### config.mk
export PLATFORM = asap7
export DESIGN_NAME = sram_fifo_ctrl
export DESIGN_NICKNAME = d
export VERILOG_FILES = /design/src/rtl/sram_fifo_pkg.sv /design/src/rtl/sram_fifo_ptrs.sv /design/src/rtl/sram_fifo_ctrl.sv
export SDC_FILE = /design/constraint.sdc
export NUM_CORES = 1
export LEC_CHECK = 0
export ABC_CLOCK_PERIOD_IN_PS = 580
export BUFFER_PORTS_ARGS = -buffer_cell BUFx2_ASAP7_75t_R
export CELL_PAD_IN_SITES_DETAIL_PLACEMENT = 0
export CELL_PAD_IN_SITES_GLOBAL_PLACEMENT = 1
export CORE_MARGIN = 0.75
export CORE_UTILIZATION = 41
export CORNER = WC
export CTS_CLUSTER_DIAMETER = 25
export DETAILED_ROUTE_END_ITERATION = 8
export HOLD_SLACK_MARGIN = 12.0
export PLACE_DENSITY_LB_ADDON = 0.1
export SLEW_MARGIN = 15
export SYNTH_ARGS = -nofsm -noshare
export SYNTH_HDL_FRONTEND = slang
export SYNTH_SLANG_ARGS = --single-unit
export TNS_END_PERCENT = 100
### constraint.sdc
# times in ps, capacitances in fF
create_clock -name clk -period 580 [get_ports clk]
set_input_delay 29 -clock clk [delete_from_list [all_inputs] [get_ports clk]]
set_output_delay 29 -clock clk [all_outputs]
set_load 1 [all_outputs]
### src/rtl/sram_fifo_pkg.sv
// sram_fifo_pkg: shared types and defaults for the SRAM FIFO sequencer.
// Holds the FSM state enum, default widths and the read-latency ceiling.
package sram_fifo_pkg;

  typedef enum logic [1:0] {
    ST_IDLE,
    ST_WRITE,
    ST_READ,
    ST_RWAIT
  } state_t;

  localparam int DEF_DATA_W   = 8;
  localparam int DEF_ADDR_W   = 3;
  localparam int MAX_READ_LAT = 3;

endpackage

### src/rtl/sram_fifo_ptrs.sv
// sram_fifo_ptrs: circular-buffer pointers and occupancy for the FIFO.
// Ports: clk, rst (sync, active-low), inc_wr, inc_rd -> wr_ptr, rd_ptr,
// count, full, empty.
module sram_fifo_ptrs
  import sram_fifo_pkg::*;
#(
  parameter int ADDR_W = DEF_ADDR_W
) (
  input  logic              clk,
  input  logic              rst,
  input  logic              inc_wr,
  input  logic              inc_rd,
  output logic [ADDR_W-1:0] wr_ptr,
  output logic [ADDR_W-1:0] rd_ptr,
  output logic [ADDR_W:0]   count,
  output logic              full,
  output logic              empty
);

  localparam int DEPTH = 1 << ADDR_W;
  localparam logic [ADDR_W:0] CNT_FULL = (ADDR_W+1)'(DEPTH);

  // Pointers are exactly ADDR_W wide, so the 7->0 wrap is free.
  always_ff @(posedge clk) begin
    if (!rst) begin
      wr_ptr <= '0;
      rd_ptr <= '0;
      count  <= '0;
    end else begin
      if (inc_wr) wr_ptr <= wr_ptr + 1'b1;
      if (inc_rd) rd_ptr <= rd_ptr + 1'b1;
      unique case ({inc_wr, inc_rd})
        2'b10:   count <= count + 1'b1;
        2'b01:   count <= count - 1'b1;
        default: count <= count;
      endcase
    end
  end

  assign full  = (count == CNT_FULL);
  assign empty = (count == '0);

endmodule

### src/rtl/sram_fifo_ctrl.sv
// sram_fifo_ctrl: push/pop FIFO sequencer driving an SRAM controller.
// Ports: push_valid/push_data/push_ready, pop_req/pop_ready/pop_valid/
// pop_data, full/empty/count/err, sram_write/sram_read/sram_addr/
// sram_data_in/sram_data_out. clk, rst (sync, active-low).
// Option: SRAM_FIFO_ERR_EN enables the sticky misuse flag on err.
module sram_fifo_ctrl
  import sram_fifo_pkg::*;
#(
  parameter int DATA_W   = DEF_DATA_W,
  parameter int ADDR_W   = DEF_ADDR_W,
  parameter int READ_LAT = 1
) (
  input  logic              clk,
  input  logic              rst,
  input  logic              push_valid,
  input  logic [DATA_W-1:0] push_data,
  output logic              push_ready,
  input  logic              pop_req,
  output logic              pop_ready,
  output logic              pop_valid,
  output logic [DATA_W-1:0] pop_data,
  output logic              full,
  output logic              empty,
  output logic [ADDR_W:0]   count,
  output logic              err,
  output logic              sram_write,
  output logic              sram_read,
  output logic [ADDR_W-1:0] sram_addr,
  output logic [DATA_W-1:0] sram_data_in,
  input  logic [DATA_W-1:0] sram_data_out
);

  localparam int WCNT_W = $clog2(MAX_READ_LAT);
  localparam logic [WCNT_W-1:0] WLOAD =
    WCNT_W'(READ_LAT - 1);

  state_t            state;
  logic              last_was_pop;
  logic [WCNT_W-1:0] wcnt;
  logic [ADDR_W-1:0] wr_ptr;
  logic [ADDR_W-1:0] rd_ptr;
  logic              idle;
  logic              push_ok;
  logic              pop_ok;
  logic              push_go;
  logic              pop_go;
  logic              inc_wr;
  logic              inc_rd;

  // Ready is held low while reset is asserted.
  assign idle    = rst && (state == ST_IDLE);
  assign push_ok = push_valid && !full;
  assign pop_ok  = pop_req && !empty;

  // On a clash the side that did not go last wins.
  assign push_ready = idle && !full
                      && !(pop_ok && !last_was_pop);
  assign pop_ready  = idle && !empty
                      && !(push_ok && last_was_pop);

  assign push_go = push_valid && push_ready;
  assign pop_go  = pop_req && pop_ready;

  assign inc_wr = (state == ST_WRITE);
  assign inc_rd = (state == ST_RWAIT) && (wcnt == '0);

  sram_fifo_ptrs #(
    .ADDR_W (ADDR_W)
  ) u_ptrs (
    .clk    (clk),
    .rst    (rst),
    .inc_wr (inc_wr),
    .inc_rd (inc_rd),
    .wr_ptr (wr_ptr),
    .rd_ptr (rd_ptr),
    .count  (count),
    .full   (full),
    .empty  (empty)
  );

  always_ff @(posedge clk) begin
    if (!rst) begin
      state        <= ST_IDLE;
      last_was_pop <= 1'b0;
      wcnt         <= '0;
      sram_write   <= 1'b0;
      sram_read    <= 1'b0;
      sram_addr    <= '0;
      sram_data_in <= '0;
      pop_valid    <= 1'b0;
      pop_data     <= '0;
    end else begin
      sram_write <= 1'b0;
      sram_read  <= 1'b0;
      pop_valid  <= 1'b0;
      unique case (state)
        ST_IDLE: begin
          if (push_go) begin
            state        <= ST_WRITE;
            sram_write   <= 1'b1;
            sram_addr    <= wr_ptr;
            sram_data_in <= push_data;
            last_was_pop <= 1'b0;
          end else if (pop_go) begin
            state        <= ST_READ;
            sram_read    <= 1'b1;
            sram_addr    <= rd_ptr;
            last_was_pop <= 1'b1;
          end
        end
        ST_WRITE: begin
          state <= ST_IDLE;
        end
        ST_READ: begin
          state <= ST_RWAIT;
          wcnt  <= WLOAD;
        end
        ST_RWAIT: begin
          if (wcnt == '0) begin
            state     <= ST_IDLE;
            pop_data  <= sram_data_out;
            pop_valid <= 1'b1;
          end else begin
            wcnt <= wcnt - 1'b1;
          end
        end
        default: state <= ST_IDLE;
      endcase
    end
  end

`ifdef SRAM_FIFO_ERR_EN
  always_ff @(posedge clk) begin
    if (!rst) begin
      err <= 1'b0;
    end else if (state == ST_IDLE
                 && ((push_valid && full)
                     || (pop_req && empty))) begin
      err <= 1'b1;
    end
  end
`else
  assign err = 1'b0;
`endif

endmodule

### asap7_excerpts/config.mk
# Excerpt of asap7/config.mk
# A value set with ?= is a default, which the design's own settings replace.
export DONT_USE_CELLS          = *x1p*_ASAP7* *xp*_ASAP7*
export DONT_USE_CELLS          += SDF* ICG*
export IO_PLACER_H             ?= M4
export IO_PLACER_V             ?= M5
export MIN_ROUTING_LAYER       ?= M2
export MIN_CLK_ROUTING_LAYER   ?= M4
export MAX_ROUTING_LAYER       ?= M7
### asap7_excerpts/tech.lef
# Excerpt of asap7/lef/asap7_tech_1x_201209.lef
LAYER M1
  TYPE ROUTING ;
  DIRECTION VERTICAL ;
  PITCH 0.036 ;
  WIDTH 0.018 ;
END M1
LAYER M2
  TYPE ROUTING ;
  DIRECTION HORIZONTAL ;
  WIDTH 0.018 ;
  PITCH 0.045 0.036 ;
END M2
LAYER M3
  TYPE ROUTING ;
  DIRECTION VERTICAL ;
  PITCH 0.036 ;
  WIDTH 0.018 ;
END M3
LAYER M4
  TYPE ROUTING ;
  DIRECTION HORIZONTAL ;
  PITCH 0.048 ;
  WIDTH 0.024 ;
END M4
LAYER M5
  TYPE ROUTING ;
  DIRECTION VERTICAL ;
  PITCH 0.048 ;
  WIDTH 0.024 ;
END M5
LAYER M6
  TYPE ROUTING ;
  DIRECTION HORIZONTAL ;
  PITCH 0.064 ;
  WIDTH 0.032 ;
END M6
LAYER M7
  TYPE ROUTING ;
  DIRECTION VERTICAL ;
  PITCH 0.064 ;
  WIDTH 0.032 ;
  TYPE ROUTING ;
  DIRECTION VERTICAL ;
END M7
# Excerpt of asap7/lef/asap7sc7p5t_28_R_1x_220121a.lef
SITE asap7sc7p5t
  CLASS CORE ;
  SIZE 0.054 BY 0.270 ;
END asap7sc7p5t
### asap7_excerpts/setRC.tcl
# Excerpt of asap7/setRC.tcl
# Resistance in kohm and capacitance in fF, per um of wire. Final timing uses extracted values instead.
set_layer_rc -layer M2 -resistance 4.62311E-02 -capacitance 1.84542E-01
set_layer_rc -layer M3 -resistance 3.63251E-02 -capacitance 1.53955E-01
set_layer_rc -layer M4 -resistance 2.03083E-02 -capacitance 1.89434E-01
set_layer_rc -layer M5 -resistance 1.93005E-02 -capacitance 1.71593E-01
set_layer_rc -layer M6 -resistance 1.18619E-02 -capacitance 1.76146E-01
set_layer_rc -layer M7 -resistance 1.25311E-02 -capacitance 1.47030E-01
set_wire_rc -signal -resistance 3.23151E-02 -capacitance 1.73323E-01
set_wire_rc -clock -resistance 5.13971E-02 -capacitance 1.44549E-01
### asap7_excerpts/cells.lib
/* Parts of the Liberty data used for synthesis and timing (excerpt, values as in the source). It
   holds, for a selection of cell families, the type with the most total area after synthesis of the
   first run. It also covers part of the worst setup path after synthesis of the first run. Some of
   that path's arcs have their delay table, in full. Of an arc's conditions, only those that set its
   delay on the path are kept. The other tables are samples, cut to their first index points. All
   files have the units and conditions of the first. Other cells, attributes and tables are omitted.
   */
/* asap7/lib/NLDM/asap7sc7p5t_INVBUF_RVT_SS_nldm_220122.lib.gz */
library (asap7sc7p5t_INVBUF_RVT_SS_nldm_211120) {
  delay_model : table_lookup;
  capacitive_load_unit (1,ff);
  leakage_power_unit : "1pW";
  time_unit : "1ps";
  voltage_unit : "1V";
  input_threshold_pct_fall : 50;
  input_threshold_pct_rise : 50;
  nom_temperature : 100;
  nom_voltage : 0.63;
  output_threshold_pct_fall : 50;
  output_threshold_pct_rise : 50;
  slew_lower_threshold_pct_fall : 10;
  slew_lower_threshold_pct_rise : 10;
  slew_upper_threshold_pct_fall : 90;
  slew_upper_threshold_pct_rise : 90;
  operating_conditions (PVT_0P63V_100C) {
    process : 1;
    temperature : 100;
    voltage : 0.63;
  }
  lu_table_template (delay_template_7x7_x1) {
    variable_1 : input_net_transition;
    variable_2 : total_output_net_capacitance;
  }
  cell (BUFx2_ASAP7_75t_R) {
    area : 0.0729;
    leakage_power () {
      value : 1885.9;
    }
    pin (Y) {
      direction : output;
      function : "A";
      max_capacitance : 92.16;
    }
    pin (A) {
      direction : input;
      capacitance : 0.5065;
    }
  }
  cell (INVx1_ASAP7_75t_R) {
    area : 0.04374;
    pin (Y) {
      direction : output;
      function : "!A";
      max_capacitance : 46.08;
      timing () {
        related_pin : "A";
        timing_sense : negative_unate;
        timing_type : combinational;
        cell_rise (delay_template_7x7_x1) {
          index_1 ("5, 10, 20, 40, 80, 160, 320");
          index_2 ("0.72, 1.44, 2.88, 5.76, 11.52, 23.04, 46.08");
          values ( \
            "9.93603, 14.6233, 23.8787, 42.3144, 79.1168, 152.711, 299.817", \
            "11.7055, 16.4251, 25.6911, 44.1006, 80.8881, 154.471, 301.598", \
            "15.21, 20.0288, 29.3156, 47.7034, 84.4857, 158.116, 305.027", \
            "20.1677, 26.8262, 36.9058, 55.3468, 92.0173, 165.379, 312.396", \
            "26.7299, 36.0015, 49.924, 70.5385, 107.323, 180.453, 327.172", \
            "35.0102, 47.861, 67.3146, 96.2208, 137.845, 211.234, 357.597", \
            "45.5214, 63.2034, 89.6068, 130.32, 188.379, 272.288, 419.513" \
          );
        }
      }
    }
    pin (A) {
      direction : input;
      capacitance : 0.578766;
    }
  }
}
/* asap7/lib/NLDM/asap7sc7p5t_OA_RVT_SS_nldm_211120.lib.gz */
library (asap7sc7p5t_OA_RVT_SS_nldm_211120) {
  cell (OA211x2_ASAP7_75t_R) {
    area : 0.11664;
    leakage_power () {
      value : 2244.72;
    }
    pin (Y) {
      direction : output;
      function : "(A1 * B * C) + (A2 * B * C)";
      max_capacitance : 92.16;
    }
    pin (A1) {
      direction : input;
      capacitance : 0.452518;
    }
    pin (A2) {
      direction : input;
      capacitance : 0.481403;
    }
    pin (B) {
      direction : input;
      capacitance : 0.364942;
    }
    pin (C) {
      direction : input;
      capacitance : 0.375156;
    }
  }
}
/* asap7/lib/NLDM/asap7sc7p5t_SEQ_RVT_SS_nldm_220123.lib */
library (asap7sc7p5t_SEQ_RVT_SS_nldm_220123) {
  power_lut_template (passive_power_template_7x1) {
    variable_1 : input_transition_time;
  }
  cell (DFFHQNx1_ASAP7_75t_R) {
    area : 0.2916;
    leakage_power () {
      value : 3148.24;
    }
    pin (QN) {
      direction : output;
      function : "IQN";
      max_capacitance : 46.08;
    }
    pin (CLK) {
      direction : input;
      capacitance : 0.446638;
      internal_power () {
        when : "(!D * !QN)";
        fall_power (passive_power_template_7x1) {
          index_1 ("5, 10");
          values ( \
            "0.451302, 0.449199" \
          );
        }
      }
    }
    pin (D) {
      direction : input;
      capacitance : 0.524726;
    }
    ff (IQN,IQNN) {
      clocked_on : "CLK";
      next_state : "!D";
    }
  }
}
/* asap7/lib/NLDM/asap7sc7p5t_SIMPLE_RVT_SS_nldm_211120.lib.gz */
library (asap7sc7p5t_SIMPLE_RVT_SS_nldm_211120) {
  lu_table_template (delay_template_7x7_x1) {
    variable_1 : input_net_transition;
    variable_2 : total_output_net_capacitance;
  }
  cell (FAx1_ASAP7_75t_R) {
    area : 0.20412;
    pin (CON) {
      direction : output;
      function : "(!A * !B) + (!A * !CI) + (!B * !CI)";
      max_capacitance : 46.08;
      timing () {
        related_pin : "CI";
        timing_sense : negative_unate;
        timing_type : combinational;
        when : "(A * !B)";
        cell_fall (delay_template_7x7_x1) {
          index_1 ("5, 10, 20, 40, 80, 160, 320");
          index_2 ("0.72, 1.44, 2.88, 5.76, 11.52, 23.04, 46.08");
          values ( \
            "19.9923, 26.496, 39.2845, 64.6904, 115.389, 216.713, 419.268", \
            "21.6189, 28.1491, 41.0496, 66.4891, 117.19, 218.527, 421.116", \
            "24.8813, 31.3667, 44.2687, 69.6948, 120.448, 221.717, 424.262", \
            "31.6799, 38.2585, 50.8605, 76.6521, 127.26, 228.32, 430.818", \
            "41.8858, 50.4605, 65.0699, 90.5809, 140.909, 242.211, 444.273", \
            "55.2905, 67.4817, 86.9333, 118.223, 169.359, 269.178, 472.387", \
            "73.302, 89.2543, 116.497, 158.788, 222.967, 325.665, 527.558" \
          );
        }
      }
    }
    pin (SN) {
      direction : output;
      function : "(A * B * !CI) + (A * !B * CI) + (!A * B * CI) + (!A * !B * !CI)";
      max_capacitance : 46.08;
    }
    pin (A) {
      direction : input;
      capacitance : 1.68142;
    }
    pin (B) {
      direction : input;
      capacitance : 1.83977;
    }
    pin (CI) {
      direction : input;
      capacitance : 1.3961;
    }
  }
}
# [Yosys cells after proc, flatten, opt, wreduce, memory -nomap -nowiden]
# Cells that the tools add are included.
[word_totals] register_bits=37 wordCells=73
[classes] add_sub_neg=5 n_eq_ne=9 mux=14 bitwise=2 n_reduce_logical=31
[op_table] operator="2-bit AND reduction" n=7
[op_table] operator="1-bit logical AND" n=12
[op_table] operator="2-bit two-way mux" n=4
[op_table] operator="2-bit one-hot mux with 4 select lines" n=1
[op_table] operator="4-bit one-hot mux with 2 select lines" n=1
[op_table] operator="3-bit by 1-bit adder with 3-bit output, second input constant" n=2
[op_table] operator="2-bit == test, second input constant" n=3
[op_table] operator="3-bit two-way mux" n=2
[op_table] operator="2-bit nonzero test" n=3
[op_table] operator="1-bit zero test" n=5
[op_table] operator="1-bit two-way mux" n=5
[op_table] operator="4-bit by 1-bit adder with 4-bit output, second input constant" n=1
[op_table] operator="2-bit by 1-bit == test with 1-bit output, second input constant" n=2
[op_table] operator="4-bit == test, second input constant" n=1
[op_table] operator="2-bit zero test" n=2
[op_table] operator="4-bit zero test" n=1
[op_table] operator="2-bit one-hot mux with 2 select lines" n=1
[op_table] operator="4-bit by 1-bit subtractor with 4-bit output, second input constant" n=1
[op_table] operator="3-bit != test, second input constant" n=1
[op_table] operator="3-bit OR reduction" n=1
[op_table] operator="2-bit by 1-bit != test with 1-bit output, second input constant" n=1
[op_table] operator="2-bit != test, second input constant" n=1
[op_table] operator="1-bit inverter" n=2
[op_table] operator="2-bit by 1-bit subtractor with 2-bit output, second input constant" n=1

# [Logic depth before layout (Yosys ltp)]
# Gate-level depths: netlist of the first run.
[logic_depth] depth_word=10 depth_mapped=10

# [Modules after synthesis]
# From an unflattened synthesis of the first run, not the netlist that was laid out.
[unflattened] hier_cells=213 area_unflattened_um2=26.900
[by_module_without_submodules] mod="sram_fifo_ctrl" n_inst=1 cells_per_inst=153 area_per_inst_um2=19.318 seq_area_each_um2=7.873
[by_module_without_submodules] mod="sram_fifo_ptrs" n_inst=1 cells_per_inst=60 area_per_inst_um2=7.582 seq_area_each_um2=2.916

# [Least setup slack after synthesis of the first run]
# Ideal clock, no wire load.
[synth_timing] kind="flip-flop to flip-flop" startpoint="register state[1]" endpoint="register u_ptrs.count[2]" setup_ps=8.7 arrival_ps=430.2 t_required_ps=571.3 setup_slack_ps=141.1 stages_incl_launch_ff=11 n_path_buf=2 synth_period_minus_slack_ps=438.9 cell_sequence="DFFHQNx1 BUFx4f OR3x1 INVx1 BUFx2 FAx1 INVx1 AND3x1 AO21x1 XNOR2x2 AND2x2"
[synth_via] elab_chain_cells=4 word_cells_on_any_way=7
[synth_lines] item="from (decl)" line="sram_fifo_ctrl.sv:37" text="state_t state;"
[synth_lines] item="from (signal assigned)" line="sram_fifo_ctrl.sv:83" text="state <= ST_IDLE;"
[synth_lines] item="from (signal assigned)" line="sram_fifo_ctrl.sv:99" text="state <= ST_WRITE;"
[synth_lines] item="from (signal assigned)" line="sram_fifo_ctrl.sv:105" text="state <= ST_READ;"
[synth_lines] item="2-bit == test *" line="sram_fifo_ctrl.sv:65" text="assign inc_rd = (state == ST_RWAIT) && (wcnt == '0);"
[synth_lines] item="1-bit logical AND *" line="sram_fifo_ctrl.sv:65"
[synth_lines] item="net inc_rd" line="sram_fifo_ctrl.sv:48" text="logic inc_rd;"
[synth_lines] item="2-bit by 1-bit == test with 1-bit output / 2-bit == test (equally long branches)" line="sram_fifo_ptrs.sv:32" text="unique case ({inc_wr, inc_rd})"
[synth_lines] item="4-bit one-hot mux with 2 select lines / 2-bit nonzero test (equally long branches)"
[synth_lines] item="to (signal assigned)" line="sram_fifo_ptrs.sv:33" text="2'b10: count <= count + 1'b1;"
[synth_lines] item="to (signal assigned)" line="sram_fifo_ptrs.sv:34" text="2'b01: count <= count - 1'b1;"
[synth_lines] item="to (signal assigned)" line="sram_fifo_ptrs.sv:35" text="default: count <= count;"
[synth_lines] item="to (decl)" line="sram_fifo_ptrs.sv:15" text="output logic [ADDR_W:0] count,"
# Mark *: on every way through the listed nets, which the timed path passes. The rest lies on a longest branch.
# A chain may end at the register's enable or synchronous reset.

# [Worst setup path in the final report of the first run]
[layout_timing] startpoint="register u_ptrs.count[2]" endpoint="output push_ready"
[layout_via] elab_chain_cells=6 word_cells_on_any_way=9
[layout_lines] item="4-bit zero test" line="sram_fifo_ptrs.sv:41" text="assign empty = (count == '0);"
[layout_lines] item="1-bit zero test" line="sram_fifo_ctrl.sv:53" text="assign pop_ok = pop_req && !empty;"
[layout_lines] item="1-bit logical AND" line="sram_fifo_ctrl.sv:53"
[layout_lines] item="1-bit logical AND" line="sram_fifo_ctrl.sv:57" text="&& !(pop_ok && !last_was_pop);"
[layout_lines] item="1-bit zero test" line="sram_fifo_ctrl.sv:57"
[layout_lines] item="1-bit logical AND *" line="sram_fifo_ctrl.sv:57"
[layout_lines] item="to (decl)" line="sram_fifo_ctrl.sv:17" text="output logic push_ready,"
# Mark *: on every way between the ends. The rest lies on a longest branch, timed or not.

# [Cells and area after synthesis of the first run, for the excerpt's cell types]
[synth_cells_by_type] cell="DFFHQNx1" n=37 total_area_um2=10.789
[synth_cells_by_type] cell="OA211x2" n=20 total_area_um2=2.333
[synth_cells_by_type] cell="BUFx2" n=26 total_area_um2=1.895
[synth_cells_by_type] cell="INVx1" n=40 total_area_um2=1.750
[synth_cells_by_type] cell="FAx1" n=1 total_area_um2=0.204
[synth_cells_by_type] cell="types not in the excerpt (25)" n=84 total_area_um2=8.544
[synth_cells_by_type] cell="all cells" n=208 total_area_um2=25.515

# [Cell delays on the worst setup path before layout of the first run]
# Ideal clock, no wire load.
[synth_launch] kind="flip-flop to flip-flop" launch_clock_arrival_ps=0.0
[synth_arcs] cell="DFFHQNx1" arc="CLK to QN" edges="rise to fall" in_slew_ps=0.0 load_cap_fF=0.95 arc_delay_ps=69.8
[synth_arcs] cell="BUFx4f" arc="A to Y" edges="fall to fall" in_slew_ps=33.6 load_cap_fF=6.13 arc_delay_ps=41.3
[synth_arcs] cell="OR3x1" arc="A to Y" edges="fall to fall" in_slew_ps=22.8 load_cap_fF=1.57 arc_delay_ps=50.3
[synth_arcs] cell="INVx1" arc="A to Y" edges="fall to rise" in_slew_ps=28.2 load_cap_fF=1.38 arc_delay_ps=22.4
[synth_arcs] cell="BUFx2" arc="A to Y" edges="rise to rise" in_slew_ps=27.5 load_cap_fF=5.73 arc_delay_ps=47.3
[synth_arcs] cell="FAx1" arc="CI to CON" edges="rise to fall" in_slew_ps=46.2 load_cap_fF=1.09 arc_delay_ps=36.7
[synth_arcs] cell="INVx1" arc="A to Y" edges="fall to rise" in_slew_ps=47.9 load_cap_fF=0.51 arc_delay_ps=19.4
[synth_arcs] cell="AND3x1" arc="C to Y" edges="rise to rise" in_slew_ps=22.6 load_cap_fF=0.53 arc_delay_ps=36.4
[synth_arcs] cell="AO21x1" arc="B to Y" edges="rise to rise" in_slew_ps=18.5 load_cap_fF=0.86 arc_delay_ps=25.4
[synth_arcs] cell="XNOR2x2" arc="B to Y" edges="rise to fall" in_slew_ps=20.6 load_cap_fF=0.49 arc_delay_ps=52.4
[synth_arcs] cell="AND2x2" arc="B to Y" edges="fall to fall" in_slew_ps=14.9 load_cap_fF=0.52 arc_delay_ps=28.9
[synth_path_end] arrival_ps=430.2 t_required_ps=571.3 setup_slack_ps=141.1

==> reports/qor.yml, run 1 <==
wl_m2_um: 164
skew_ps: 7.030
fin_crit_sh_pct: 80.31
rsz0062_at_grt: "no"
clock_sinks: 37
drt_wl_total_um: 441
ys.flop_type: "DFFHQNx1"
design_power_total_mw: 0.1148
synth.top_cells.by_area: "DFFHQNx1 42%, OA211x2 9.1%, BUFx2 7.4%"
slew_viol_final: 0
setup_violations: 0
crit_fanout: 10
wl_per_cell_um: 1.465
required_ps: 551
cts.repair.resized: 0
synth_warnings: 1
holdPathStages: 3
ctsHoldBuffers: 9
ff2ff_setup_slack_ps: 121
routed-wl-m3_um: 212
async_flop_share_pct: 0
grt_pass1_vias: 1790
gp_congestion: 0.4944
grt_overflow: 0
r2r_cells: 9
rows: 28
clockBufferDepth: 2
ys_seq_area_share_pct: 42.29
hp-start: "push_data[1]"
wl_m4_um: 38
place_inst: 285
drc: 0
synth_seq_cells: 37
port_buffers: 49
syn_area_um2: 25.52
netlist.area_leader.share_pct: 42.29
die_area_um2: 88.13
maxClockFrequency_ghz: 2.147
netlist-cell-type-count: 30
num_antenna_cells: 0
vdd_drop_max_uv: 755.3
worstSetupStartpointType: "register"
r2r-start: "wcnt[0]"
vias: 1727
syn_area_per_cell_um2: 0.1227
initial_core_util_pct: 43.10
grt_pass1_wl_um: 748
power_density_nw_per_um2: 3859
die_w_um: 9.388
core_area_um2: 59.19
ant_nets: 0
synth_common_cells: "40 x INVx1, 37 x DFFHQNx1, 26 x BUFx2, 20 x OA211x2, 11 x AO21x1"
grt_max_degree: 36
via_per_inst: 5.738
area_growth_pct: 16.57
fin_tns_setup_ps: 0
drt_iter0_drc: 22
min_to: "sram_data_in[1]"
path_class: "reg2out"
crit_arrival_ps: 437
grt_use_total_pct: 6.738
clkTransAtPathRegs_ps: 49
synth_fp_nets: 229
numCtsBuffers: 5
syn_inst: 208
dp_hpwl_um: 338.5
io_pins: 51
drive_gt1_share_pct: 49.80
htreeDepth: 2
finalNonFillerCells: 301
cp-end-kind: "primary output"
fin_nets: 266
p_leak_nw: 394.0
fin_crit_ps: 465.8
yosys.cell_count.top_type: "INVx1"
cap_violations: 0
cts_tree: "built"
slew_headroom_pct: 48.76
hold_path.class: "in2reg"
yosysTopAreaCell: "DFFHQNx1"
status: "completed"
dieHeight_um: 9.388
ctsRootBufferMaster: "BUFx2"
clock_latency_ps: 76
cts_setup_buffers: 0
hold_violations: 0
reg2reg_to: "u_ptrs.count[2]"
worstMarginPinSlew_ps: 164.0
first_pass_iters: 2
==> state kept, by name, summed over array words and instances, names as in the netlist <==
signal         count
pop_data           8
u_ptrs.rd_ptr      3
wcnt               2
last_was_pop       1
pop_valid          1
u_ptrs.wr_ptr      3
state              2
sram_data_in       8
u_ptrs.count       4
sram_read          1
sram_addr          3
sram_write         1
==> metal layers <==
layer	up-vias	track usage (%)	part of all wire, %
M5	0	3.122	5.7
M3	100	13.90	48
M2	875	12.95	37
M4	37	2.842	8.6
M7	-	0	0
M6	0	0	0
M1	715	-	-
==> cell type report <==
class,instances,area [µm²]
clock buffer,7,0.5540
fill,359,29.45
inverter,41,1.852
multi-input combinational,99,10.50
sequential,37,10.79
tap,56,1.633
tie,1,0.04374
timing repair buffer,60,4.374
==> where the power goes <==
part | internal [mW] | leakage [nW] | switching [mW] | total [mW]
Combinational | 0.0113 | 290 | 0.00975 | 0.0214
Clock | 0.0106 | 7.54 | 0.0179 | 0.0286
Sequential | 0.0632 | 96.1 | 0.00153 | 0.0648
Total | 0.0852 | 394 | 0.0292 | 0.115
==> kinds of logic after synthesis <==
group           Yosys count  share of synthesized area (%)
buf+inv                  71                          16.40
simple gates             49                          17.89
compound gates           43                          18.69
flops                    37                          42.29
xor+xnor                  6                          3.771
fa+ha+maj                 1                         0.8000
other cells               1                         0.1714
==> cell usage in the layout (no fill, tap or decap), drive strengths merged <==
cell	netlist	routed
AO21	11	11
NOR2	2	2
NAND2	8	8
AOI21	2	2
AND3	9	9
DFFHQN	37	37
XOR2	2	2
AOI22	1	1
AND2	10	10
INV	41	41
OR2	9	9
XNOR2	4	4
OR3	5	5
BUF	30	67
OR4	2	2
AO22	1	1
OA21	4	4
OAI21	2	2
OA211	20	20
AO221	2	2
TIELO	1	1
FA	1	1
NAND3	1	1
AND4	3	3
==> worst max-delay path, stage by stage, from the launching register on <==
cell	delay, ps
DFFHQNx1	109
AND3x2	52
OR3x1	85
OA211x2	80
BUFx2	33
==> metrics by stage <==
step / utilization [%] / hold slack, ps / area [µm²] / worst slack [ps]
final: 50.25 / 22.95 / 29.74 / 114.2
after global placement: 48.20 / 84.93 / 28.53 / 129.1
after global routing: 50.25 / 14.59 / 29.74 / 93.68
after floorplan: - / 63.36 / 25.52 / 141.1
after CTS: 50.25 / 17.69 / 29.74 / 109.5
after detailed placement: 48.20 / 85.20 / 28.53 / 119.4
==> worst max path at each step <==
stage,from,end,slack [ps],cells past startpoint
2_1_floorplan,state[1],u_ptrs.count[2],141,10
3_3_place_gp,wcnt[0],u_ptrs.count[2],129,9
3_5_place_dp,wcnt[0],u_ptrs.count[2],119,9
4_1_cts,u_ptrs.count[2],push_ready,109,4
5_1_grt,u_ptrs.count[2],push_ready,94,4
6_report,u_ptrs.count[2],push_ready,114,4
Note: power is estimated with default switching activity, not from simulation.
==> run 2, diff against run 1 <==
--- a/config.mk
+++ b/config.mk
@@ -5,7 +5,7 @@
 export SDC_FILE = /design/constraint.sdc
 export NUM_CORES = 1
 export LEC_CHECK = 0
-export ABC_CLOCK_PERIOD_IN_PS = 580
+export ABC_CLOCK_PERIOD_IN_PS = 435
 export BUFFER_PORTS_ARGS = -buffer_cell BUFx2_ASAP7_75t_R
 export CELL_PAD_IN_SITES_DETAIL_PLACEMENT = 0
 export CELL_PAD_IN_SITES_GLOBAL_PLACEMENT = 1
==> constraint.sdc (replaced) <==
# times in ps, capacitances in fF
create_clock -name clk -period 435 [get_ports clk]
set_input_delay 21.75 -clock clk [delete_from_list [all_inputs] [get_ports clk]]
set_output_delay 21.75 -clock clk [all_outputs]
set_load 1 [all_outputs]
==> reports/qor.yml, run 2 (synthesis gave the netlist of run 1 again) <==
worstSetupStartpointType: "register"  # unchanged
clock_sinks: 37  # unchanged
ctsRootBufferMaster: "BUFx2"  # unchanged
slew_viol_final: 0  # unchanged
drt_iter0_drc: 8  # was 22
htreeDepth: 2  # unchanged
port_buffers: 49  # unchanged
fin_crit_sh_pct: 96.73
initial_core_util_pct: 43.10  # unchanged
hold_violations: 0  # unchanged
r2r_cells: 8  # was 9
power.switching_mw: 0.04291  # was 0.02920 mW
nFillCells: 341  # was 359
area_growth_pct: 25.14  # was 16.57%
ant_nets: 0  # unchanged
reg2reg_to: "sram_addr[2]"  # was u_ptrs.count[2]
crit_family: "simple AND/OR/NAND/NOR gates"  # unchanged
critPathMaxStageDelay_ps: 91  # was 109 ps
p_int_mw: 0.1438  # was 0.08518 mW
whs_ps: 18.32  # was 22.95 ps
clockBufferDepth: 2  # unchanged
gp_congestion: 0.4958  # was 0.4944
grt_pass1_wl_um: 771  # was 748 µm
path_cells: "BUFx2 > BUFx2 > NAND3x1 > OA21x2 > NAND2x2 > INVx5 > OR4x1 > NAND2x2"  # was AND3x2 > OR3x1 > OA211x2 > BUFx2
drt_wl_total_um: 455  # was 441 µm
fin_tns_setup_ps: 0  # unchanged
grt_overflow: 0  # unchanged
fin_ws_ps: 14.21  # was 114.2 ps
status: "completed"  # unchanged
io_pins: 51  # unchanged
skew_ps: 8.314  # was 7.030 ps
seq_power_share_pct: 46.0  # was 56.5%
grt_pass1_vias: 1844  # was 1,790
first_pass_iters: 2  # unchanged
vias: 1861  # was 1,727
multi_input_area_um2: 10.50  # unchanged
rows: 28  # unchanged
largestRegisters: "pop_data x8, sram_data_in x8, u_ptrs.count x4"  # unchanged
final_common_cell: "BUFx2"  # unchanged
numCtsBuffers: 5  # unchanged
fin_nets: 286  # was 266
dp_hpwl_um: 345.6  # was 338.5 µm
cts_tree: "built"  # unchanged
cp-end-kind: "register"  # was primary output
ff2ff_setup_slack_ps: 14  # was 121 ps
num_antenna_cells: 0  # unchanged
die_w_um: 9.388  # unchanged
hp-start: "pop_req"  # was push_data[1]
via_per_inst: 5.780  # was 5.738
worstPathBufferInverterCount: 3  # was 1
clockPowerShare_pct: 37.1  # was 24.9%
worstMarginPinSlew_ps: 100.1  # was 164.0 ps
crit_fanout: 10  # unchanged
wl_per_cell_um: 1.413  # was 1.465 µm
slowest_stage: "DFFHQNx1"  # unchanged
grt_use_total_pct: 6.808  # was 6.738%
rsz0062_at_grt: "no"  # unchanged
hold_path.class: "in2reg"  # unchanged
preCtsSetupSlack_ps: 40.83  # was 119.4 ps
core_area_um2: 59.19  # unchanged
grt_max_degree: 23  # was 36
crit_arrival_ps: 479  # was 437 ps
p_leak_nw: 435.0  # was 394.0 nW
drive_gt1_share_pct: 53.76  # was 49.80%
r2r-start: "u_ptrs.count[1]"  # was wcnt[0]
fin_crit_ps: 420.8
clock_latency_ps: 79  # was 76 ps
holdPathStages: 3  # unchanged
die_area_um2: 88.13  # unchanged
drc: 0  # unchanged
power_density_nw_per_um2: 5861  # was 3859 nW/µm²
swShare_pct: 22.93  # was 25.44%
dieHeight_um: 9.388  # unchanged
maxClockFrequency_ghz: 2.376
path_class: "reg2reg"  # was reg2out
final_cell_mix: "84 x BUFx2, 40 x INVx1, 37 x DFFHQNx1, 20 x OA211x2, 11 x AO21x1"  # was 66 x BUFx2, 40 x INVx1, 37 x DFFHQNx1, 20 x OA211x2, 11 x AO21x1
ff_latch_area_um2: 10.79  # unchanged
pwr-share-comb_pct: 16.9  # was 18.6%
cap_violations: 0  # unchanged
setup_violations: 0  # unchanged
slew_headroom_pct: 68.73  # was 48.76%
required_ps: 493  # was 551 ps
min_to: "sram_read"  # was sram_data_in[1]
clkTransAtPathRegs_ps: 57  # was 49 ps
vdd_drop_max_uv: 1966  # was 755.3 µV
run 2: cell types whose count changed in the layout (fill, tap and decap cells not counted), sizes merged:
cell | previous run | this run
BUF | 67 | 88
run 2: routing by layer:
layer	vias to the layer above	wire [µm]	track usage [%]	part of all wire [%]
M1	756	-	-	-
M2	981	175	14.13	38
M3	89	217	13.29	48
M4	35	32	2.563	7.0
M5	0	29	3.317	6.4
M6	0	0	0	0
M7	-	0	0	0
run 2: power by group through the flow:
stage | registers, mW | logic [mW] | clock network [mW]
4_1_cts | 0.0861 | 0.0309 | 0.0701
6_report | 0.0861 | 0.0317 | 0.0694
3_5_place_dp | 0.0899 | 0.0280 | 0
5_1_grt | 0.0864 | 0.0335 | 0.0723
2_1_floorplan | 0.0896 | 0.0223 | 0
3_3_place_gp | 0.0898 | 0.0276 | 0
run 2: worst max path at each step:
stage	start	endpoint	slack, ps	cells past startpoint
2_1_floorplan	state[1]	u_ptrs.count[2]	6	10
3_3_place_gp	u_ptrs.count[2]	sram_addr[2]	45	6
3_5_place_dp	u_ptrs.count[2]	sram_addr[2]	41	6
4_1_cts	u_ptrs.count[0]	push_ready	0.9	5
5_1_grt	u_ptrs.count[1]	sram_addr[2]	1	8
6_report	u_ptrs.count[1]	sram_addr[2]	14	8
run 2: layout make-up:
cell class,instances,area share [%]
clock buffers,8,3.790
inverters,41,5.799
multi-input cells,99,32.88
flip-flops and latches,37,33.79
well taps,56,5.114
tie cells,1,0.1370
repair buffers,80,18.49
run 2: what timing repair did:
item	CTS	global route
pin swaps	0	1
hold endpoints to repair	19	3
gates resized for setup	1	1
hold buffers	17	3
setup buffers	3	2
setup endpoints to repair	1	1
run 2: metrics by stage:
step	util [%]	std cells	total power, mW	cell area, µm²
after global routing	53.94	322	0.1922	31.93
after floorplan	-	208	0.1119	25.53
after global placement	48.69	289	0.1175	28.82
final	53.94	322	0.1872	31.93
after detailed placement	48.69	289	0.1179	28.82
after CTS	53.23	317	0.1871	31.51
run 2: worst register-to-register path, stage delays in order, from the launching register on:
cell	delay (ps)
DFFHQNx1	91
BUFx2	32
BUFx2	32
NAND3x1	21
OA21x2	60
NAND2x2	52
INVx5	23
OR4x1	71
NAND2x2	19
==> run 3, diff against run 2 <==
--- a/config.mk
+++ b/config.mk
@@ -5,6 +5,7 @@
 export SDC_FILE = /design/constraint.sdc
 export NUM_CORES = 1
 export LEC_CHECK = 0
+export ABC_AREA = 1
 export ABC_CLOCK_PERIOD_IN_PS = 435
 export BUFFER_PORTS_ARGS = -buffer_cell BUFx2_ASAP7_75t_R
 export CELL_PAD_IN_SITES_DETAIL_PLACEMENT = 0
==> reports/qor.yml, run 3 <==
status: "completed"  # unchanged
core_area_um2: 63.00  # was 59.19 µm²
critPathMaxStageDelay_ps: 95  # was 91 ps
clockPowerShare_pct: 42.6  # was 37.1%
first_pass_iters: 2  # unchanged
worstSetupStartpointType: "register"  # unchanged
clkTransAtPathRegs_ps: 60  # was 57 ps
die_w_um: 9.558  # was 9.388 µm
fin_crit_ps: 412.0  # was 420.8 ps
ys.flop_type: "DFFHQNx1"  # unchanged
grt_overflow: 0  # unchanged
ys_seq_area_share_pct: 40.53  # was 42.29%
clock_sinks: 37  # unchanged
num_antenna_cells: 0  # unchanged
required_ps: 501  # was 493 ps
largestRegisters: "pop_data x8, sram_data_in x8, u_ptrs.count x4"  # unchanged
drt_iter0_drc: 26  # was 8
clockBufferDepth: 2  # unchanged
slew_headroom_pct: 35.23  # was 68.73%
slowest_stage: "DFFHQNx1"  # unchanged
die_area_um2: 91.36  # was 88.13 µm²
yosys.cell_count.top_type: "INVx1"  # unchanged
grt_pass1_wl_um: 812  # was 771 µm
grt_max_degree: 30  # was 23
area_growth_pct: 35.05  # was 25.14%
grt_use_total_pct: 7.128  # was 6.808%
final_common_cell: "BUFx2"  # unchanged
p_int_mw: 0.1650  # was 0.1438 mW
crit_family: "simple AND/OR/NAND/NOR gates"  # unchanged
ant_nets: 0  # unchanged
yosysTopAreaCell: "DFFHQNx1"  # unchanged
io_pins: 51  # unchanged
vias: 1931  # was 1,861
skew_ps: 8.086  # was 8.314 ps
hold_violations: 0  # unchanged
syn_area_um2: 26.62  # was 25.52 µm²
cap_violations: 0  # unchanged
clock_latency_ps: 81  # was 79 ps
via_per_inst: 5.394  # was 5.780
grt_pass1_vias: 1876  # was 1,844
synth.top_cells.by_area: "DFFHQNx1 41%, OA21x2 7.3%, INVx1 7.2%"  # was DFFHQNx1 42%, OA211x2 9.1%, BUFx2 7.4%
wl_m4_um: 33  # was 32 µm
preCtsSetupSlack_ps: 23.44  # was 40.83 ps
maxClockFrequency_ghz: 2.427  # was 2.376 GHz
gp_congestion: 0.5131  # was 0.4958
fin_nets: 320  # was 286
htreeDepth: 2  # unchanged
routed-wl-m3_um: 231  # was 217 µm
path_cells: "NAND2x1 > INVx1 > NAND2x2 > INVx3 > FAx1 > NOR2x1 > AOI21x1 > OR2x2 > AND3x1"  # was BUFx2 > BUFx2 > NAND3x1 > OA21x2 > NAND2x2 > INVx5 > OR4x1 > NAND2x2
fin_ws_ps: 22.96  # was 14.21 ps
hold_path.class: "in2reg"  # unchanged
synth_seq_cells: 37  # unchanged
drive_gt1_share_pct: 48.00  # was 53.76%
path_class: "reg2reg"  # unchanged
syn_area_per_cell_um2: 0.1274  # was 0.1227 µm²
worstPathBufferInverterCount: 2  # was 3
async_flop_share_pct: 0  # unchanged
wl_per_cell_um: 1.360  # was 1.413 µm
wl_m2_um: 196  # was 175 µm
swShare_pct: 23.22  # was 22.93%
slew_viol_final: 0  # unchanged
initial_core_util_pct: 42.26  # was 43.10%
fin_crit_sh_pct: 94.72  # was 96.73%
syn_inst: 209  # was 208
numCtsBuffers: 5  # unchanged
worstMarginPinSlew_ps: 207.3  # was 100.1 ps
cp-end-kind: "register"  # unchanged
rows: 29  # was 28
setup_violations: 0  # unchanged
power.switching_mw: 0.05004  # was 0.04291 mW
drt_wl_total_um: 487  # was 455 µm
p_leak_nw: 465.8  # was 435.0 nW
cts_tree: "built"  # unchanged
seq_power_share_pct: 40.7  # was 46.0%
dp_hpwl_um: 349.6  # was 345.6 µm
ctsRootBufferMaster: "BUFx2"  # unchanged
synth_warnings: 1  # unchanged
drc: 0  # unchanged
pwr-share-comb_pct: 16.7  # was 16.9%
vdd_drop_max_uv: 2279  # was 1966 µV
dieHeight_um: 9.558  # was 9.388 µm
synth_fp_nets: 230  # was 229
power_density_nw_per_um2: 5995  # was 5861 nW/µm²
crit_arrival_ps: 478  # was 479 ps
netlist-cell-type-count: 29  # was 30
port_buffers: 49  # unchanged
netlist.area_leader.share_pct: 40.53  # was 42.29%
crit_fanout: 9  # was 10
final_cell_mix: "96 x BUFx2, 43 x INVx1, 36 x DFFHQNx1, 19 x OA21x2"  # was 84 x BUFx2, 40 x INVx1, 37 x DFFHQNx1, 20 x OA211x2, 11 x AO21x1
final_util_pct: 57.07  # was 53.94%
synth_common_cells: "44 x INVx1, 37 x DFFHQNx1, 19 x OA21x2"  # was 40 x INVx1, 37 x DFFHQNx1, 26 x BUFx2, 20 x OA211x2, 11 x AO21x1
-- run 3: path summary, 6_finish.rpt --
| check | depth (start not counted) | start | slack [ps] | to |
|---|---|---|---|---|
| setup / recovery | 9 | wcnt[0] | 23 | u_ptrs.count[2] |
| hold / removal | 5 | push_data[3] | 18 | sram_data_in[3] |
| setup reg to reg | 9 | wcnt[0] | 23 | u_ptrs.count[2] |
| hold reg to reg | 1 | sram_data_in[6] | 77 | sram_data_in[6] |
-- run 3: stage by stage --
stage / std cells / total power [mW] / hold slack [ps] / instance area, µm² / TNS, ps
5_1_grt: 358 / 0.2221 / 12.49 / 35.95 / -0.009215
4_1_cts: 347 / 0.2157 / 13.56 / 35.11 / 0
3_3_place_gp: 312 / 0.1229 / 61.91 / 31.46 / 0
2_1_floorplan: 209 / 0.1140 / 32.12 / 26.65 / 0
6_report: 358 / 0.2155 / 18.36 / 35.95 / 0
3_5_place_dp: 312 / 0.1230 / 62.49 / 31.46 / 0
-- run 3: layout make-up --
cell class,count,area (µm²)
Fill cell,330,27.05
Tap cell,58,1.691
Tie cell,1,0.04374
Sequential cell,37,10.80
Inverter,46,2.085
Clock buffer,8,1.677
Multi-Input combinational cell,115,12.85
Timing Repair Buffer,93,6.809
-- run 3: power by group through the flow --
stage | registers (mW) | clock network [mW] | logic, mW
floorplan | 0.0906 | 0 | 0.0235
global placement | 0.0911 | 0 | 0.0319
detailed placement | 0.0911 | 0 | 0.0319
CTS | 0.0877 | 0.0928 | 0.0352
global route | 0.0880 | 0.0956 | 0.0384
finish | 0.0877 | 0.0918 | 0.0361
-- run 3: timing repair --
item	CTS	global route
setup endpoints to repair	0	4
hold buffers	27	10
gates resized for setup	0	3
setup buffers	0	1
endpoints found under the hold margin	19	10
-- run 3: cell families after synthesis --
kind of cell    count (synthesis)  share of synthesized area, %
compound gates                 60                         24.92
buf+inv                        56                         11.06
simple gates                   54                         22.56
flops                          37                         40.53
fa+ha+maj                       1                        0.7667
other cells                     1                        0.1643
-- run 3: routing by layer --
metal	global-route usage (%)	part of all wire [%]
M5	3.317	5.1
M3	13.57	47
M4	2.390	6.8
M7	0	0
M6	0	0
M2	15.56	40
-- run 3: tightest hold or removal path, delay by kind of cell --
kind	cells	cell delay, ps
buffers and inverters	3	77
AO/OA/AOI/OAI	2	31
